This run uses the IHP SG13G2 PDK with a modified .lib file. The gates' delay, capacitance and power values were changed, so the results differ from those of the original IHP SG13G2. The other PDK files (.lef, .gds, wire RC) are unchanged.

## src/rtl/traffic_pkg.sv

```systemverilog
// Shared definitions for the traffic-light countdown generator:
// phase encodings and the saturating binary-to-BCD helper used by the display outputs.
package traffic_pkg;

    // Phase encodings as seen on phase_o
    typedef enum logic [2:0] {
        PH_MG    = 3'd0,
        PH_MY    = 3'd1,
        PH_SG    = 3'd2,
        PH_SY    = 3'd3,
        PH_FLASH = 3'd4
    } phase_e;

    // Two-digit BCD conversion, saturating at 99.
    // Input is zero-extended to 32 bits by the caller (countdown widths up to 32).
    // Result layout: {ovf, tens[3:0], ones[3:0]}.
    function automatic logic [8:0] bin2bcd99(input logic [31:0] v);
        logic [6:0] v7;
        logic [3:0] tens;
        logic [3:0] ones;
        logic [8:0] res;
        v7 = v[6:0];
        if (v > 32'd99) begin
            res = {1'b1, 4'd9, 4'd9};
        end else begin
            tens = 4'(v7 / 7'd10);
            ones = 4'(v7 % 7'd10);
            res  = {1'b0, tens, ones};
        end
        return res;
    endfunction

endpackage

```

## src/rtl/tick_prescaler.sv

```systemverilog
// Clock divider producing a one-cycle count tick every CLK_DIV cycles while run is high.
// clr restarts the division from zero; the count freezes (without clearing) while run is low.
module tick_prescaler #(
    parameter int CLK_DIV = 50
) (
    input  logic clk,
    input  logic rst,
    input  logic run,
    input  logic clr,
    output logic tick
);
    localparam int              PW    = (CLK_DIV > 1) ? $clog2(CLK_DIV) : 1;
    localparam logic [PW-1:0]   P_MAX = PW'(CLK_DIV - 1);

    logic [PW-1:0] r_presc;

    // Prescaler counter: clear has priority, otherwise wrap at CLK_DIV-1 while running
    always_ff @(posedge clk) begin
        if (rst) begin
            r_presc <= '0;
        end else if (clr) begin
            r_presc <= '0;
        end else if (run) begin
            r_presc <= (r_presc == P_MAX) ? '0 : (r_presc + PW'(1));
        end else begin
            r_presc <= r_presc;
        end
    end

    // Tick is decoded from the register so it is visible during the last cycle of a period
    assign tick = run & (r_presc == P_MAX);

endmodule

```

## src/rtl/phase_countdown_gen.sv

```systemverilog
// Four-phase traffic-light countdown generator with hold, side-road demand skipping,
// night-flash override and saturating two-digit BCD display outputs.
module phase_countdown_gen
    import traffic_pkg::*;
#(
    parameter int CLK_DIV     = 50,
    parameter int NUM_W       = 8,
    parameter int T_MAIN      = 30,
    parameter int T_MAIN_Y    = 3,
    parameter int T_SIDE      = 15,
    parameter int T_SIDE_Y    = 3,
    parameter int SIDE_DEMAND = 0
) (
    input  logic             clk,
    input  logic             rst,
    input  logic             en,
    input  logic             side_req,
    input  logic             flash_i,
    output logic [NUM_W-1:0] count_o,
    output logic [2:0]       phase_o,
    output logic             tick_o,
    output logic             phase_done,
    output logic             flash_o,
    output logic [3:0]       bcd_tens,
    output logic [3:0]       bcd_ones,
    output logic             bcd_ovf
);
    // Load values: a phase of T ticks counts T-1 down to 0
    localparam logic [NUM_W-1:0] LD_MG = NUM_W'(T_MAIN - 1);
    localparam logic [NUM_W-1:0] LD_MY = NUM_W'(T_MAIN_Y - 1);
    localparam logic [NUM_W-1:0] LD_SG = NUM_W'(T_SIDE - 1);
    localparam logic [NUM_W-1:0] LD_SY = NUM_W'(T_SIDE_Y - 1);

    phase_e           r_phase;
    logic [NUM_W-1:0] r_count;
    logic             r_flash;
    logic             r_req;
    logic             r_phase_done;

    phase_e           w_phase_nxt;
    logic [NUM_W-1:0] w_count_nxt;
    logic             w_flash_nxt;
    logic             w_req_nxt;
    logic             w_run;
    logic             w_clr;
    logic             w_tick;
    logic             w_in_flash;
    logic [8:0]       w_bcd;

    assign w_in_flash = (r_phase == PH_FLASH);
    // Prescaler keeps running in FLASH regardless of en so the lamp keeps blinking
    assign w_run      = en | w_in_flash;
    // Entering or leaving FLASH restarts the tick period from zero
    assign w_clr      = flash_i ^ w_in_flash;

    tick_prescaler #(
        .CLK_DIV (CLK_DIV)
    ) u_presc (
        .clk  (clk),
        .rst  (rst),
        .run  (w_run),
        .clr  (w_clr),
        .tick (w_tick)
    );

    // Next-state logic: flash override first, then normal countdown and phase sequencing
    always_comb begin
        w_phase_nxt = r_phase;
        w_count_nxt = r_count;
        w_flash_nxt = r_flash;
        w_req_nxt   = r_req;
        if (flash_i && !w_in_flash) begin
            w_phase_nxt = PH_FLASH;
            w_count_nxt = '0;
            w_flash_nxt = 1'b0;
        end else if (!flash_i && w_in_flash) begin
            w_phase_nxt = PH_MG;
            w_count_nxt = LD_MG;
            w_flash_nxt = 1'b0;
            w_req_nxt   = 1'b0;
        end else if (w_in_flash) begin
            if (w_tick) begin
                w_flash_nxt = ~r_flash;
            end else begin
                w_flash_nxt = r_flash;
            end
        end else begin
            // Side requests are captured during the main-road phases even while held
            if (side_req && ((r_phase == PH_MG) || (r_phase == PH_MY))) begin
                w_req_nxt = 1'b1;
            end else begin
                w_req_nxt = r_req;
            end
            if (w_tick) begin
                if (r_count != '0) begin
                    w_count_nxt = r_count - NUM_W'(1);
                end else begin
                    case (r_phase)
                        PH_MG: begin
                            // A request arriving in this very cycle is already in w_req_nxt
                            if ((SIDE_DEMAND != 0) && !w_req_nxt) begin
                                w_phase_nxt = PH_MG;
                                w_count_nxt = LD_MG;
                            end else begin
                                w_phase_nxt = PH_MY;
                                w_count_nxt = LD_MY;
                            end
                        end
                        PH_MY: begin
                            w_phase_nxt = PH_SG;
                            w_count_nxt = LD_SG;
                            w_req_nxt   = 1'b0;
                        end
                        PH_SG: begin
                            w_phase_nxt = PH_SY;
                            w_count_nxt = LD_SY;
                        end
                        PH_SY: begin
                            w_phase_nxt = PH_MG;
                            w_count_nxt = LD_MG;
                        end
                        default: begin
                            w_phase_nxt = PH_MG;
                            w_count_nxt = LD_MG;
                        end
                    endcase
                end
            end else begin
                w_count_nxt = r_count;
            end
        end
    end

    // State registers; phase_done marks the first cycle a different phase is visible
    always_ff @(posedge clk) begin
        if (rst) begin
            r_phase      <= PH_MG;
            r_count      <= LD_MG;
            r_flash      <= 1'b0;
            r_req        <= 1'b0;
            r_phase_done <= 1'b0;
        end else begin
            r_phase      <= w_phase_nxt;
            r_count      <= w_count_nxt;
            r_flash      <= w_flash_nxt;
            r_req        <= w_req_nxt;
            r_phase_done <= (w_phase_nxt != r_phase);
        end
    end

    assign w_bcd      = bin2bcd99(32'(r_count));
    assign count_o    = r_count;
    assign phase_o    = r_phase;
    assign tick_o     = w_tick;
    assign phase_done = r_phase_done;
    assign flash_o    = r_flash;
    assign bcd_ovf    = w_bcd[8];
    assign bcd_tens   = w_bcd[7:4];
    assign bcd_ones   = w_bcd[3:0];

endmodule

```

## config.mk

```make
export PLATFORM = ihp-sg13g2
export DESIGN_NAME = phase_countdown_gen
export DESIGN_NICKNAME = d
export VERILOG_FILES = /design/src/rtl/traffic_pkg.sv /design/src/rtl/tick_prescaler.sv /design/src/rtl/phase_countdown_gen.sv
export SDC_FILE = /design/constraint.sdc
export NUM_CORES = 1
export LEC_CHECK = 0
export BUFFER_PORTS_ARGS = -buffer_cell sg13g2_buf_2
export CAP_MARGIN = 20
export CORE_MARGIN = 22
export CORE_UTILIZATION = 58
export CTS_CLUSTER_SIZE = 6
export DETAILED_ROUTE_END_ITERATION = 8
export HOLD_SLACK_MARGIN = 0.08
export LIB_FILES = /design/modified/sg13g2_stdcell_typ_1p20V_25C.lib
export PLACE_DENSITY = 0.79
export SLEW_MARGIN = 15
export SYNTH_ARGS = -nofsm -noshare
export SYNTH_HDL_FRONTEND = slang
export SYNTH_SLANG_ARGS = --single-unit
```

## constraint.sdc

```tcl
create_clock -name clk -period 1.45 [get_ports clk]
set_input_delay 0 -clock clk [delete_from_list [all_inputs] [get_ports clk]]
set_output_delay 0 -clock clk [all_outputs]
set_load 0.1 [all_outputs]
```

## ihp-sg13g2_excerpts/config.mk

```make
# From ihp-sg13g2/config.mk (excerpt)
# A value set with ?= is a default, which the design's own settings replace.
export DONT_USE_CELLS += \
sg13g2_lgcp_1 \
sg13g2_sighold \
sg13g2_slgcp_1 \
sg13g2_dfrbp_2
export IO_PLACER_V ?= Metal2
export IO_PLACER_H ?= Metal3
export CORE_MARGIN ?= 17.5
export PLACE_DENSITY ?= 0.65
export MIN_ROUTING_LAYER    ?= Metal2
export MAX_ROUTING_LAYER    ?= Metal5
```

## ihp-sg13g2_excerpts/tech.lef

```lef
# From ihp-sg13g2/lef/sg13g2_tech.lef (excerpt)
LAYER Metal2
  TYPE ROUTING ;
  DIRECTION VERTICAL ;
  PITCH 0.48 ;
  WIDTH 0.20 ;
END Metal2
LAYER Metal3
  TYPE ROUTING ;
  DIRECTION HORIZONTAL ;
  PITCH 0.42 ;
  WIDTH 0.20 ;
END Metal3
LAYER Metal4
  TYPE ROUTING ;
  DIRECTION VERTICAL ;
  PITCH 0.48 ;
  WIDTH 0.20 ;
END Metal4
LAYER Metal5
  TYPE ROUTING ;
  DIRECTION HORIZONTAL ;
  PITCH 0.42 ;
  WIDTH 0.20 ;
END Metal5
# From ihp-sg13g2/lef/sg13g2_stdcell.lef (excerpt)
SITE CoreSite
  CLASS CORE ;
  SIZE 0.48 BY 3.78 ;
END CoreSite
```

## ihp-sg13g2_excerpts/setRC.tcl

```tcl
# From ihp-sg13g2/setRC.tcl (excerpt)
# Resistance in kohm and capacitance in pF, per um of wire. Final timing uses extracted values instead.
set_layer_rc -layer Metal2 -resistance 2.53519E-03 -capacitance 1.69121E-04
set_layer_rc -layer Metal3 -resistance 1.54329E-03 -capacitance 1.82832E-04
set_layer_rc -layer Metal4 -resistance 6.31424E-04 -capacitance 1.66454E-04
set_layer_rc -layer Metal5 -resistance 6.84051E-04 -capacitance 8.57431E-05
set_wire_rc -signal -resistance 2.07259E-03 -capacitance 1.73072E-04
set_wire_rc -clock -resistance 2.48603E-03 -capacitance 1.44812E-04
```

## ihp-sg13g2_excerpts/modified/cells.lib

```liberty
/* modified .lib (not the original values) */
/* Excerpt of the modified library that the flow read. It holds, for a selection of cell families,
   the type with the most instances after synthesis of the first run. Some cells of the worst setup
   path after synthesis of the first run are included. Delay tables are given for some arcs of that
   path, cut to the rows and columns near its slews and loads. The other tables are samples, cut to
   their first index points. Other cells, attributes and tables are omitted. */
/* /design/modified/sg13g2_stdcell_typ_1p20V_25C.lib (modified) */
library (sg13g2_stdcell_typ_1p20V_25C) {
  delay_model : table_lookup;
  capacitive_load_unit (1,pf);
  leakage_power_unit : "1pW";
  time_unit : "1ns";
  voltage_unit : "1V";
  input_threshold_pct_fall : 50;
  input_threshold_pct_rise : 50;
  nom_voltage : 1.2;
  output_threshold_pct_fall : 50;
  output_threshold_pct_rise : 50;
  slew_lower_threshold_pct_fall : 20;
  slew_lower_threshold_pct_rise : 20;
  slew_upper_threshold_pct_fall : 80;
  slew_upper_threshold_pct_rise : 80;
  power_lut_template (POWER_7x7ds1) {
    variable_1 : input_transition_time;
    variable_2 : total_output_net_capacitance;
  }
  lu_table_template (TIMING_DELAY_7x7ds1) {
    variable_1 : input_net_transition;
    variable_2 : total_output_net_capacitance;
  }
  power_lut_template (passive_POWER_7x1ds1) {
    variable_1 : input_transition_time;
  }
  cell (sg13g2_a21oi_1) {
    area : 9.072;
    cell_leakage_power : 89.2921;
    pin (Y) {
      direction : "output";
      function : "!((A1*A2)+B1)";
      max_capacitance : 0.3;
      timing () {
        related_pin : "A1";
        timing_sense : negative_unate;
        timing_type : combinational;
        cell_rise (TIMING_DELAY_7x7ds1) {
          index_1 ("0.0186, 0.0966");
          index_2 ("0.001, 0.0234");
          values ( \
            "0.03659, 0.139388", \
            "0.0566653, 0.164706" \
          );
        }
      }
      internal_power () {
        related_pin : "B1";
        rise_power (POWER_7x7ds1) {
          index_1 ("0.0186, 0.0966");
          index_2 ("0.001, 0.0234, 0.039");
          values ( \
            "0.00169768, 0.0020364, 0.00200516", \
            "0.00165268, 0.00184801, 0.00188437" \
          );
        }
      }
    }
    pin (A1) {
      direction : "input";
      capacitance : 0.00271253;
    }
    pin (A2) {
      direction : "input";
      capacitance : 0.00274454;
    }
    pin (B1) {
      direction : "input";
      capacitance : 0.00259046;
    }
  }
  cell (sg13g2_and2_1) {
    area : 9.072;
    cell_leakage_power : 90.8226;
    pin (X) {
      direction : "output";
      function : "(A*B)";
      max_capacitance : 0.3;
      timing () {
        related_pin : "A";
        timing_sense : positive_unate;
        timing_type : combinational;
        cell_rise (TIMING_DELAY_7x7ds1) {
          index_1 ("0.0186, 0.0966");
          index_2 ("0.001, 0.0234, 0.039");
          values ( \
            "0.100109, 0.203974, 0.269965", \
            "0.148716, 0.25405, 0.319927" \
          );
        }
      }
    }
    pin (A) {
      direction : "input";
      capacitance : 0.00213575;
    }
    pin (B) {
      direction : "input";
      capacitance : 0.00213034;
    }
  }
  cell (sg13g2_buf_1) {
    area : 7.2576;
    cell_leakage_power : 103.698;
    pin (X) {
      direction : "output";
      function : "A";
      max_capacitance : 0.3;
      timing () {
        related_pin : "A";
        timing_sense : positive_unate;
        timing_type : combinational;
        cell_rise (TIMING_DELAY_7x7ds1) {
          index_1 ("0.3294, 0.6408");
          index_2 ("0.0234, 0.039, 0.0648");
          values ( \
            "0.237164, 0.288038, 0.371822", \
            "0.291339, 0.341777, 0.425455" \
          );
        }
      }
    }
    pin (A) {
      direction : "input";
      capacitance : 0.00205968;
    }
  }
  cell (sg13g2_dfrbpq_1) {
    area : 48.9888;
    cell_leakage_power : 627.935;
    pin (Q) {
      direction : "output";
      function : "IQ";
      max_capacitance : 0.3;
      timing () {
        related_pin : "CLK";
        timing_sense : non_unate;
        timing_type : rising_edge;
        cell_rise (TIMING_DELAY_7x7ds1) {
          index_1 ("0.0186, 0.0966");
          index_2 ("0.108, 0.18, 0.3");
          values ( \
            "0.579481, 0.832435, 1.25383", \
            "0.627719, 0.880835, 1.30306" \
          );
        }
      }
    }
    pin (CLK) {
      direction : "input";
      capacitance : 0.00246502;
      internal_power () {
        rise_power (passive_POWER_7x1ds1) {
          index_1 ("0.0186, 0.0966, 0.174");
          values ( \
            "0.00718042, 0.00692933, 0.00694648" \
          );
        }
      }
    }
    pin (D) {
      direction : "input";
      capacitance : 0.00126346;
    }
    pin (RESET_B) {
      direction : "input";
      capacitance : 0.00452713;
    }
    ff (IQ,IQN) {
      clear : "RESET_B'";
      clocked_on : "CLK";
      next_state : "D";
    }
  }
  cell (sg13g2_inv_1) {
    area : 5.4432;
    cell_leakage_power : 61.1131;
    pin (Y) {
      direction : "output";
      function : "!(A)";
      max_capacitance : 0.3;
      timing () {
        related_pin : "A";
        timing_sense : negative_unate;
        timing_type : combinational;
        cell_rise (TIMING_DELAY_7x7ds1) {
          index_1 ("0.0186, 0.0966");
          index_2 ("0.001, 0.0234, 0.039");
          values ( \
            "0.0207703, 0.0857459, 0.129418", \
            "0.0402317, 0.128653, 0.174065" \
          );
        }
      }
    }
    pin (A) {
      direction : "input";
      capacitance : 0.00212191;
    }
  }
  cell (sg13g2_mux2_1) {
    area : 18.144;
    cell_leakage_power : 177.364;
    pin (X) {
      direction : "output";
      function : "(!S*A0)+(S*A1)";
      max_capacitance : 0.3;
      timing () {
        related_pin : "A0";
        timing_sense : positive_unate;
        timing_type : combinational;
        cell_rise (TIMING_DELAY_7x7ds1) {
          index_1 ("0.0186, 0.0966, 0.174");
          index_2 ("0.001, 0.0234, 0.039");
          values ( \
            "0.0723191, 0.136964, 0.177597", \
            "0.104828, 0.169777, 0.210499", \
            "0.12695, 0.192716, 0.233569" \
          );
        }
      }
    }
    pin (A0) {
      direction : "input";
      capacitance : 0.00219663;
    }
    pin (A1) {
      direction : "input";
      capacitance : 0.00227884;
    }
    pin (S) {
      direction : "input";
      capacitance : 0.00398974;
    }
  }
  cell (sg13g2_nand2_1) {
    area : 7.2576;
    cell_leakage_power : 82.8705;
    pin (Y) {
      direction : "output";
      function : "!(A*B)";
      max_capacitance : 0.3;
      timing () {
        related_pin : "B";
        timing_sense : negative_unate;
        timing_type : combinational;
        cell_fall (TIMING_DELAY_7x7ds1) {
          index_1 ("0.0966, 0.174, 0.3294");
          index_2 ("0.001, 0.0234");
          values ( \
            "0.0823783, 0.227783", \
            "0.10208, 0.270975", \
            "0.12742, 0.341669" \
          );
        }
      }
    }
    pin (A) {
      direction : "input";
      capacitance : 0.00274163;
    }
    pin (B) {
      direction : "input";
      capacitance : 0.00282921;
    }
  }
  cell (sg13g2_nor2_1) {
    area : 7.2576;
    cell_leakage_power : 73.8019;
    pin (Y) {
      direction : "output";
      function : "!(A+B)";
      max_capacitance : 0.3;
      timing () {
        related_pin : "A";
        timing_sense : negative_unate;
        timing_type : combinational;
        cell_rise (TIMING_DELAY_7x7ds1) {
          index_1 ("0.0186, 0.0966, 0.174");
          index_2 ("0.001, 0.0234, 0.039");
          values ( \
            "0.0486596, 0.200584, 0.304727", \
            "0.0761083, 0.236686, 0.34118", \
            "0.0910229, 0.268187, 0.374014" \
          );
        }
      }
      internal_power () {
        related_pin : "B";
        rise_power (POWER_7x7ds1) {
          index_1 ("0.0186, 0.0966");
          index_2 ("0.001, 0.0234, 0.039");
          values ( \
            "0.00156733, 0.00186049, 0.00186224", \
            "0.0015088, 0.00168276, 0.00170768" \
          );
        }
      }
    }
    pin (A) {
      direction : "input";
      capacitance : 0.00258458;
    }
    pin (B) {
      direction : "input";
      capacitance : 0.0024812;
    }
  }
  cell (sg13g2_o21ai_1) {
    area : 9.072;
    cell_leakage_power : 73.4512;
    pin (Y) {
      direction : "output";
      function : "!((A1+A2)*B1)";
      max_capacitance : 0.3;
      timing () {
        related_pin : "A2";
        timing_sense : negative_unate;
        timing_type : combinational;
        cell_rise (TIMING_DELAY_7x7ds1) {
          index_1 ("0.0186, 0.0966");
          index_2 ("0.0648, 0.108, 0.18, 0.3");
          values ( \
            "0.450997, 0.717529, 1.16185, 1.9022", \
            "0.483485, 0.750631, 1.1949, 1.93545" \
          );
        }
      }
    }
    pin (A1) {
      direction : "input";
      capacitance : 0.00300068;
    }
    pin (A2) {
      direction : "input";
      capacitance : 0.00297313;
    }
    pin (B1) {
      direction : "input";
      capacitance : 0.00285657;
    }
  }
  cell (sg13g2_or3_1) {
    area : 12.7008;
    cell_leakage_power : 73.1538;
    pin (X) {
      direction : "output";
      function : "(A+B+C)";
      max_capacitance : 0.3;
    }
    pin (A) {
      direction : "input";
      capacitance : 0.00204944;
    }
    pin (B) {
      direction : "input";
      capacitance : 0.00199683;
    }
    pin (C) {
      direction : "input";
      capacitance : 0.00189843;
    }
  }
  cell (sg13g2_or4_1) {
    area : 14.5152;
    pin (X) {
      direction : "output";
      function : "(A+B+C+D)";
      max_capacitance : 0.3;
      timing () {
        related_pin : "A";
        timing_sense : positive_unate;
        timing_type : combinational;
        cell_rise (TIMING_DELAY_7x7ds1) {
          index_1 ("0.6408, 1.263, 2.5074");
          index_2 ("0.0648, 0.108");
          values ( \
            "0.468919, 0.595686", \
            "0.57283, 0.699426", \
            "0.715634, 0.842337" \
          );
        }
      }
    }
    pin (A) {
      direction : "input";
      capacitance : 0.0020444;
    }
    pin (B) {
      direction : "input";
      capacitance : 0.00197275;
    }
    pin (C) {
      direction : "input";
      capacitance : 0.00194687;
    }
    pin (D) {
      direction : "input";
      capacitance : 0.00188201;
    }
  }
  cell (sg13g2_tiehi) {
    area : 7.2576;
    cell_leakage_power : 34.8397;
    pin (L_HI) {
      direction : "output";
      function : "1";
    }
  }
  cell (sg13g2_xnor2_1) {
    area : 14.5152;
    cell_leakage_power : 124.651;
    pin (Y) {
      direction : "output";
      function : "!(A^B)";
      max_capacitance : 0.3;
      timing () {
        related_pin : "A";
        timing_sense : non_unate;
        timing_type : combinational;
        cell_rise (TIMING_DELAY_7x7ds1) {
          index_1 ("0.0186, 0.0966");
          index_2 ("0.001, 0.0234");
          values ( \
            "0.0614676, 0.210649", \
            "0.0925897, 0.246999" \
          );
        }
      }
    }
    pin (A) {
      direction : "input";
      capacitance : 0.00539692;
    }
    pin (B) {
      direction : "input";
      capacitance : 0.00488478;
    }
  }
}
```

(results with the modified .lib)
---- Word level (Yosys, flattened, before mapping) ----
Index checks and enable logic that the tools add are counted.
storage, ports and cells
  register bits ........................... 19
  input bits .............................. 5
  output and inout bits ................... 23
  logic and storage cells ................. 49
cells by class
  add/subtract/negate cells ............... 2
  div/mod/pow operators ................... 2
  order comparisons ....................... 1
  equality and inequality tests ........... 6
  mux-type cells .......................... 14
  bitwise logic cells ..................... 5
  reduce and logical (&&, ||, !) cells .... 13
operators by type and width
  cell                   number
  $mux W5                4
  $mux W3                5
  $pmux W5 S2            1
  $mux W9                1
  $gt A8 B7 Y1 const B   1
  $mux W8                1
  $reduce_bool A8 Y1     1
  $sub A8 B1 Y8 const B  1
  $div A7 B4 Y7 const B  1
  $mod A7 B4 Y7 const B  1
  $add A6 B1 Y6 const B  1
  $eq A6 B6 Y1 const B   1
  $mux W6                1
  $pmux W2 S3            1
  $reduce_and A2 Y1      3
  $reduce_or A2 Y1       2
  $eq A3 B1 Y1 const B   1
  $eq A3 B2 Y1 const B   1
  $eq A3 B3 Y1 const B   1
  $logic_not A3 Y1       1
  $ne A3 B1 Y1 const B   1
  $ne A3 B3 Y1           1
  $reduce_bool A3 Y1     1
  $reduce_or A3 Y1       1
  other kinds (6)        9

---- Depth between registers and ports, before layout ----
Gate-level depths: netlist of the first run.
  word-level depth ........................ 8
  mapped depth ............................ 7
  mapped depth without buffers ............ 5

---- By module ----
A second synthesis of the first run with hierarchy kept.
second synthesis, totals
  cells, all modules ...................... 203
  area total of the unflattened synthesis .. 2,725.1 um^2
by module, submodules not included
  module               instances  cells an instance  area an instance (um^2)  sequential area each (um^2)
  phase_countdown_gen  1          169                2,148.1                  636.9
  tick_prescaler       1          34                 577.0                    293.9

---- Worst setup path before layout of the first run ----
No wires, ideal clock.
  kind .................................... register to output
  start ................................... reg r_count[6] (netlist: count_o[6])
  end ..................................... out bcd_tens[0]
  data arrival time ....................... 2.392 ns
  setup slack ............................. -0.942 ns
  stages on the path, launching flop included .. 5
  buffers on the path ..................... 1
  path through ............................ dfrbpq_1 -> buf_1 -> nand2_1 -> o21ai_1 -> or4_1
on the way
  word-level cells in the longest chain between the ends .. 2
  elaborated cells between the ends (all ways) .. 3
  classes of those cells .................. 1 x div; 1 x order compare; 1 x mux
RTL lines
  what                                           RTL line                              RTL
  from (decl)                                    phase_countdown_gen.sv:35             logic [NUM_W-1:0] r_count;
  from (signal assigned)                         phase_countdown_gen.sv:144            r_count <= w_count_nxt;
  $div A7 B4 Y7 or $gt A8 B7 Y1 (tied branches)  traffic_pkg.sv:26, traffic_pkg.sv:23
  $mux W9 *                                      traffic_pkg.sv:23                     if (v > 32'd99) begin
  to (decl)                                      phase_countdown_gen.sv:24             output logic [3:0] bcd_tens,
Mark *: on every way between the ends. The rest lies on a longest branch, timed or not.

---- Final worst setup path of the first run ----
  start ................................... reg r_count[4] (netlist: count_o[4])
  end ..................................... out bcd_tens[0]
Same word-level chain as after synthesis.

---- Cells and area after synthesis of the first run, for the excerpt's cell types ----
cells by type
  cell                           number  area (um^2)
  nor2_1                         28      203.2
  a21oi_1                        21      190.5
  nand2_1                        20      145.2
  dfrbpq_1                       19      930.8
  o21ai_1                        19      172.4
  inv_1                          12      65.3
  buf_1                          10      72.6
  xnor2_1                        7       101.6
  mux2_1                         3       54.4
  or3_1                          3       38.1
  or4_1                          2       29.0
  and2_1                         2       18.1
  tiehi                          1       7.3
  types not in the excerpt (19)  74      781.9
  total                          221     2,810.4

---- Slew, load and delay along the worst setup path after synthesis of the first run ----
No wires, ideal clock.
launch
  kind .................................... register to output
  launch clock arrival .................... 0.0000 ns
arcs
  cell      timing arc  transitions   slew at the input (ns)  load capacitance (pF)  cell delay (ns)  arrival at the output (ns)
  dfrbpq_1  CLK to Q    rise to rise  0.0000                  0.1157                 0.5949           0.5949
  buf_1     A to X      rise to rise  0.6008                  0.0273                 0.2969           0.8918
  nand2_1   B to Y      rise to fall  0.1456                  0.0028                 0.1078           0.9996
  o21ai_1   A2 to Y     fall to rise  0.0656                  0.1119                 0.7613           1.7608
  or4_1     A to X      rise to rise  0.9933                  0.1000                 0.6310           2.3918
end of the path
  data arrival time ....................... 2.3918 ns
  required time ........................... 1.4500 ns
  setup slack ............................. -0.9418 ns

(results with the modified .lib)
==> results of run 1 <==
==> critical path, delay by kind of cell, from the launching register on <==
| family | cells | cell delay [ps] |
|---|---|---|
| simple gates | 2 | 470 |
| compound gates | 2 | 180 |
| flops | 1 | 280 |
| buf+inv | 2 | 230 |
==> state kept, by name (all words and copies together) (netlist names) <==
register and flops:
phase_o 3, flash_o 1, count_o 8, phase_done 1, u_presc.r_presc 6
==> metal layers <==
layer   GRT usage (%)  vias up  wire [um]
Metal5              0        -          1
Metal4         0.2304        2        288
Metal3          9.322       62       2600
Metal2          17.78      817       3457
Metal1              -      927          -
==> cells by family (layout without fill, tap and decap cells) <==
kind of cell | after synthesis | count (layout) | share of synthesized area, %
mux | 3 | 3 | 1.937
flops | 19 | 19 | 33.12
compound gates | 50 | 50 | 17.36
buf+inv | 24 | 88 | 6.262
other cells | 1 | 19 | 0.2582
xor+xnor | 8 | 8 | 4.132
simple gates | 116 | 116 | 36.93
==> stage by stage <==
| step | util, % | cell area (um^2) | worst slack (ps) | power [mW] | std cells |
|---|---|---|---|---|---|
| finish | 82.68 | 3888 | 72.61 | 0.9990 | 303 |
| global route | 82.68 | 3888 | -33.19 | 1.040 | 303 |
| CTS | 78.47 | 3690 | 8.804 | 0.9831 | 292 |
| detailed placement | 75.19 | 3536 | 78.49 | 0.7909 | 279 |
| global placement | 75.19 | 3536 | 78.65 | 0.7908 | 279 |
| floorplan | - | 3025 | -505.5 | 0.6767 | 239 |
==> area by class of cell <==
| class | count | area share [%] |
|---|---|---|
| inverters | 12 | 1.727 |
| clock buffers | 8 | 1.773 |
| repair buffers | 68 | 22.07 |
| multi-input cells | 177 | 46.34 |
| flip-flops and latches | 19 | 24.55 |
| tie cells | 19 | 3.546 |
==> power breakdown <==
group          internal (mW)  total [mW]  switching, mW
logic                  0.113       0.331          0.218
clock network         0.0782       0.194          0.116
registers              0.466       0.474        0.00744
==> worst max path at each step <==
stage | slack, ps | to | start | cells past startpoint
after global placement | 80 | phase_o[1] | count_o[3] | 5
final | 70 | bcd_tens[0] | count_o[4] | 6
after detailed placement | 80 | phase_o[1] | u_presc.r_presc[0] | 5
after CTS | 9 | bcd_tens[2] | count_o[6] | 5
after floorplan | -510 | bcd_tens[0] | count_o[6] | 4
after global routing | -30 | bcd_ones[1] | count_o[4] | 8
==> cell usage in the layout (no fill, tap or decap), drive strengths merged, types with 4 or more instances in the layout <==
| master | netlist | layout |
|---|---|---|
| tiehi | 1 | 19 |
| o21ai | 19 | 19 |
| nand2b | 6 | 6 |
| a21oi | 21 | 21 |
| buf | 12 | 74 |
| nand3 | 13 | 13 |
| nand4 | 4 | 4 |
| nand2 | 20 | 20 |
| nor2b | 9 | 9 |
| nor4 | 6 | 6 |
| inv | 12 | 12 |
| nor3 | 15 | 15 |
| a21o | 5 | 5 |
| nor2 | 28 | 28 |
| xnor2 | 7 | 7 |
| dfrbpq | 19 | 19 |
==> repair_timing <==
| action | CTS | global route |
|---|---|---|
| gates cloned | 0 | 0 |
| setup endpoints to repair | 6 | 14 |
| hold endpoints to repair | 11 | 0 |
| pin swaps | 1 | 8 |
| setup buffers | 3 | 11 |
| gates resized for setup | 7 | 27 |
| hold buffers | 2 | 0 |
==> impl_metrics.yaml, run 1 <==
final_layout:
  antenna-diode-count: 0
  seqCellArea_um2: 954.4
  fillers: 202
  drive_above_1_share_pct: 28.05
  nNetsFinal: 307
  multi_input_area_um2: 1802
  syn_to_final_growth_pct: 38.35
grt:
  grt_usage_pct: 6.539
  overflow: 0
  grt_max_degree: 9
  antenna_found_initial: 0
  grt_pass1_wl_um: 9410
  grt_pass1_vias: 1604
synth:
  yosysMostFrequentCell: "nor2_1"
  ys_seq_elements: 19
  syn_area_per_cell_um2: 12.72
  ys_dominant_reg_cell: "dfrbpq_1"
  netlist_area_um2: 2811
  ys_warn_count: 1
  synth.distinct_cells: 32
  yosys.area.top_type_share_pct: 33.12
  syn-instance-count: 221
  ys_seq_area_share_pct: 33.12
  yosysTopAreaCell: "dfrbpq_1"
  synthTopCellsByArea: "dfrbpq_1 33%, nor2_1 7.2%, a21oi_1 6.8%"
  netlist_top_cells_count: "28 x nor2_1, 21 x a21oi_1, 20 x nand2_1, 19 x dfrbpq_1, 19 x o21ai_1"
min_path:
  hold_path.class: "input pin to register"
  whs_path_depth: 5
  min_to: "count_o[2]"
  worstHoldStart: "en"
flow_run:
  max_cap_viol_count: 0
placed_design:
  portBuffers: 26
  gp_congestion: 0.4717
  post-dp-hpwl_um: 4651
detailed_routing:
  ant_nets: 0
  num_vias: 1808
  wl_per_cell_um: 20.95
  drtIter0Drc: 115
  drt_pass1_iterations: 4
  viasPerCell: 5.967
  routed_wl_um: 6349
  drcViolationCount: 0
setup_path:
  cpPeakStageDelay_ps: 300
  critPathRequiredTime_ps: 1450
  r2r_cells: 7
  crit_arrival_ps: 1380
  reg2reg_from: "count_o[3]"
  rrSetupSlack_ps: 110
  path_max_fanout: 5
  crit_chain: "buf_1 -> nand2b_1 -> o21ai_1 -> a21oi_1 -> or4_2 -> buf_16"
  path_class: "register to output port"
  worst_path_max_delay_cell: "or4_2"
  cp-start-kind: "register"
  r2r-end: "count_o[6]"
  end_kind: "output port"
power:
  p_leak_nw: 67.28
  power_density_nw_per_um2: 256.9
  ir_drop_mv: 2.144
timing:
  slew_viol_final: 0
  max_slew_margin_pct: 89.23
  post-route-min-period_ps: 1377
  whs_ps: 196.2
  hold_violations: 0
  fin_setup_tns_ps: 0
  drv_fanout: 0
  tightest_slew_ps: 270.0
  fin_worst_skew_ps: 16.05
  grt_setup_unrepaired: "true"
  finalCritPeriodShare_pct: 94.99
  finalSetupViolCount: 0
  max_freq_mhz: 726.0
cts:
  cts_sinks: 19
  cts_buffers: 5
  clkLatencyLatePin_ps: 240
  cts_tree: "built"
  root_buffer: "buf_2"
  htree_num_levels: 2
  clk_pin_slew_ps: 60
  clockBufferDepth: 2
floorplan:
  initial_core_util_pct: 59.76
  num_tap_cells: 0
  core-area_um2: 4703
  die_area_um2: 12910
  ios: 28
  die_x_um: 113.6
  rows: 18
  die_h_um: 113.6
status:
  run_status: "finished clean"
Power figures use the tool's default switching activity.
==> run 2, diff against run 1 <==
- PLACE_DENSITY: 0.79 -> 0.82
(results with the modified .lib)
==> run 2 against run 1 <==
- first-iteration DRC count increased by 59%
- sequential power about the same
- setup slack got worse by 40 ps
- combinational power decreased by 1%
- design area increased by 0.47%
- largest cell class unchanged
- core utilization increased by 0.39 points
- sequential share of layout area decreased by 0.16 points
- clock-buffer cell count unchanged
- largest power group unchanged
- cell count increased by 0.99%
==> impl_metrics.yaml, run 2 (synthesis gave the netlist of run 1 again) <==
final_layout:
  antenna-diode-count: 0
  multi_input_area_um2: 1794
  instances_no_fill: 306
  fillers: 200
  largest_reg_flops: 8
  layout_commonest_cell: "buf_2"
  seqCellArea_um2: 952.6
  final_cell_mix: "37 x buf_2, 27 x buf_1, 23 x nor2_1"
  drive_above_1_share_pct: 29.08
  syn_to_final_growth_pct: 38.99
  nNetsFinal: 310
grt:
  overflow: 0
  antenna_found_initial: 0
  grt_usage_pct: 6.588
  grt_pass1_vias: 1673
  grt_pass1_wl_um: 9626
  grt_max_degree: 9
setup_path:
  r2r-end: "phase_o[1]"
  critPathRequiredTime_ps: 1450
  end_kind: "output port"
  rrSetupSlack_ps: 40
  r2r_cells: 7
  path_class: "register to output port"
  path_max_fanout: 7
  cp-start-kind: "register"
  crit_arrival_ps: 1420
  reg2reg_from: "u_presc.r_presc[0]"
min_path:
  min_to: "count_o[6]"
  hold_path.class: "input pin to register"
  whs_path_depth: 5
  worstHoldStart: "en"
cts:
  clkLatencyLatePin_ps: 240
  root_buffer: "buf_2"
  cts_sinks: 19
  htree_num_levels: 2
  cts_buffers: 5
  cts_tree: "built"
  clockBufferDepth: 2
  clk_pin_slew_ps: 70
timing:
  grt_setup_unrepaired: "true"
  finalCritPeriodShare_pct: 97.78
  tightest_slew_ps: 260.0
  max_slew_margin_pct: 89.63
  post-route-min-period_ps: 1418
  finalSetupViolCount: 0
  whs_ps: 191.4
  fin_worst_skew_ps: 18.09
  drv_fanout: 0
  slew_viol_final: 0
  max_freq_mhz: 705.3
  hold_violations: 0
  fin_setup_tns_ps: 0
power:
  power_density_nw_per_um2: 254.4
  p_leak_nw: 65.88
  power_mw: 0.9940
  ir_drop_mv: 2.274
detailed_routing:
  routed_wl_um: 6495
  drt_pass1_iterations: 4
  drtIter0Drc: 183
  num_vias: 1850
  wl_per_cell_um: 21.23
  viasPerCell: 6.046
  ant_nets: 0
  drcViolationCount: 0
placed_design:
  gp_congestion: 0.4714
  dp_cells: 283
  portBuffers: 26
  post-dp-hpwl_um: 4729
floorplan:
  die_h_um: 113.6
  initial_core_util_pct: 59.76
  ios: 28
  num_tap_cells: 0
  die_area_um2: 12910
  core-area_um2: 4703
  rows: 18
  die_x_um: 113.6
status:
  run_status: "finished clean"
flow_run:
  max_cap_viol_count: 0
[run 2: cell count changes in the layout (fill, tap and decap cells not counted), moves of 2 or more]
| cell | change |
|---|---|
| buf_2 | +4 |
| nand2b_1 | -2 |
| nand2b_2 | +2 |
| nor2_2 | +2 |
| buf_8 | +3 |
| nor2_1 | -2 |
| buf_4 | -2 |
[run 2: power breakdown]
group / switching (mW) / internal (mW)
Combinational: 0.218 / 0.109
Clock: 0.114 / 0.0782
Sequential: 0.00839 / 0.466
[run 2: worst max path at each step]
stage,start,cells after the start,end
3_3_place_gp,u_presc.r_presc[4],5,phase_o[1]
4_1_cts,count_o[2],6,bcd_ones[3]
3_5_place_dp,u_presc.r_presc[4],5,phase_o[1]
2_1_floorplan,count_o[6],4,bcd_tens[0]
5_1_grt,count_o[6],7,bcd_tens[0]
6_report,count_o[5],7,bcd_tens[0]
[run 2: final cells by class]
type / instances / area share (%)
clock buffer: 8 / 1.765
inverter: 12 / 1.765
multi-input combinational: 177 / 45.94
sequential: 19 / 24.38
tie: 19 / 3.530
timing repair buffer: 71 / 22.62
[run 2: layer usage]
layer / routed length (um) / up-vias / track usage [%]
Metal1: - / 930 / -
Metal2: 3373 / 837 / 17.78
Metal3: 2760 / 83 / 9.521
Metal4: 362 / 0 / 0.1920
Metal5: 0 / - / 0
[run 2: per-stage QoR]
step	setup WS (ps)	area, um^2	util [%]
6_report	32.25	3906	83.06
5_1_grt	-45.54	3906	83.06
4_1_cts	0.7114	3647	77.55
3_5_place_dp	22.49	3529	75.04
3_3_place_gp	70.62	3529	75.04
2_1_floorplan	-505.5	3025	-
[run 2: worst max-delay path: stages, from the launching register on]
cell,delay [ps]
dfrbpq_2,280
buf_2,160
buf_8,120
nor2_1,50
o21ai_1,110
a21oi_1,60
or4_2,280
buf_16,130
[run 2: repair_timing]
item / CTS / global route
pin swaps: 1 / 6
gates resized for setup: 8 / 33
hold endpoints to repair: 11 / 0
setup buffers: 0 / 14
hold buffers: 2 / 0
setup endpoints to repair: 5 / 18
==> run 3, diff against run 2 <==
- CORE_MARGIN: 22 -> 24
(results with the modified .lib)
==> run 3 against run 2 <==
- sequential power grew 0.8%
- clock-buffer cell count shrank 1
- cell count shrank 2.9%
- die area grew 7.2%
- highest routed layer unchanged
- largest power group unchanged
- critical path depth shrank 1
==> impl_metrics.yaml, run 3 (synthesis gave the netlist of run 1 again) <==
power:
  p_leak_nw: 59.45
  power_mw: 1.021
  power_density_nw_per_um2: 266.3
  ir_drop_mv: 4.633
grt:
  overflow: 0
  grt_usage_pct: 6.168
  antenna_found_initial: 0
  grt_pass1_vias: 1656
  grt_max_degree: 9
  grt_pass1_wl_um: 9900
setup_path:
  path_class: "register to output port"
  r2r-end: "count_o[1]"
  crit_arrival_ps: 1390
  cp-start-kind: "register"
  reg2reg_from: "u_presc.r_presc[4]"
  crit_chain: "buf_2 -> nand2b_2 -> o21ai_1 -> a21oi_1 -> or4_2 -> buf_16"
  cpPeakStageDelay_ps: 300
  r2r_cells: 5
  rrSetupSlack_ps: 70
  end_kind: "output port"
  critPathRequiredTime_ps: 1450
  worst_path_max_delay_cell: "or4_2"
  path_max_fanout: 8
  startpoint: "count_o[6]"
cts:
  cts_sinks: 19
  cts_tree: "built"
  htree_num_levels: 2
  clockBufferDepth: 2
  clkLatencyLatePin_ps: 210
  cts_buffers: 5
  clk_pin_slew_ps: 40
  root_buffer: "buf_4"
floorplan:
  ios: 28
  initial_core_util_pct: 62.84
  die_area_um2: 13830
  rows: 17
  die_h_um: 117.6
  num_tap_cells: 0
  die_x_um: 117.6
  core-area_um2: 4473
timing:
  finalSetupViolCount: 0
  max_slew_margin_pct: 87.85
  slew_viol_final: 0
  fin_worst_skew_ps: 1.986
  tightest_slew_ps: 304.6
  finalCritPeriodShare_pct: 95.95
  drv_fanout: 0
  max_freq_mhz: 718.7
  post-route-min-period_ps: 1391
  fin_setup_tns_ps: 0
  hold_violations: 0
  grt_setup_unrepaired: "true"
detailed_routing:
  ant_nets: 0
  wl_per_cell_um: 21.55
  drtIter0Drc: 137
  routed_wl_um: 6399
  wl_metal2_um: 3423
  dr_wl_metal3_um: 2479
  wl_metal4_um: 495
  num_vias: 1778
  drcViolationCount: 0
  drt_pass1_iterations: 4
  viasPerCell: 5.987
min_path:
  worstHoldStart: "en"
  whs_path_depth: 5
  hold_path.class: "input pin to register"
  min_to: "count_o[2]"
flow_run:
  max_cap_viol_count: 0
final_layout:
  layout_commonest_cell: "buf_2"
  largest_reg_flops: 8
  nNetsFinal: 302
  final_cell_mix: "26 x buf_2, 25 x nor2_1, 24 x buf_1"
  syn_to_final_growth_pct: 36.48
  fillers: 172
  drive_above_1_share_pct: 27.61
  antenna-diode-count: 0
status:
  run_status: "finished clean"
placed_design:
  portBuffers: 26
  gp_congestion: 0.5078
  post-dp-hpwl_um: 4768
==> run 3: cell type report <==
| type | count | area, um^2 | area share [%] |
|---|---|---|---|
| multi-input combinational | 177 | 1814 | 47.30 |
| sequential | 19 | 950.7 | 24.79 |
| timing repair buffer | 63 | 778.4 | 20.29 |
| tie | 19 | 137.9 | 3.595 |
| clock buffer | 7 | 88.91 | 2.318 |
| inverter | 12 | 65.32 | 1.703 |
==> run 3: worst max path at each step <==
stage | end | cells past startpoint
6_report | bcd_tens[0] | 6
5_1_grt | count_o[1] | 5
4_1_cts | bcd_tens[0] | 7
3_5_place_dp | count_o[0] | 6
3_3_place_gp | count_o[0] | 6
2_1_floorplan | bcd_tens[0] | 4
==> run 3: metrics by stage <==
stage,cells,worst slack (ps),utilization (%),area (um^2),hold WS [ps]
after floorplan,239,-505.5,-,3025,65.03
after global placement,278,91.29,78.50,3511,200.4
after detailed placement,278,69.25,78.50,3511,201.8
after CTS,290,9.257,82.11,3672,178.1
after global routing,297,-29.18,85.76,3836,231.3
final,297,58.67,85.76,3836,195.0
==> run 3: critical path: cells and delay by family, from the launching register on <==
kind | cells | cell delay [ps]
simple gates | 2 | 510
buf+inv | 2 | 270
flops | 1 | 240
compound gates | 2 | 170
==> run 3: routing by layer <==
layer | share of wire [%] | up-vias | global-route usage (%)
Metal4 | 7.7 | 0 | 0.5051
Metal3 | 39 | 78 | 8.824
Metal2 | 53 | 788 | 16.30
Metal5 | 0 | - | 0
Metal1 | - | 912 | -
==> run 3: repair_timing <==
item,4_1_cts,5_1_grt
setup endpoints to repair,4,20
hold buffers,2,0
setup buffers,3,7
pin swaps,1,6
endpoints found under the hold margin,7,0
gates resized for setup,4,26
==> run 3: report_power, final <==
part | internal [mW] | switching, mW
Sequential | 0.469 | 0.00950
Clock | 0.119 | 0.107
Combinational | 0.105 | 0.212
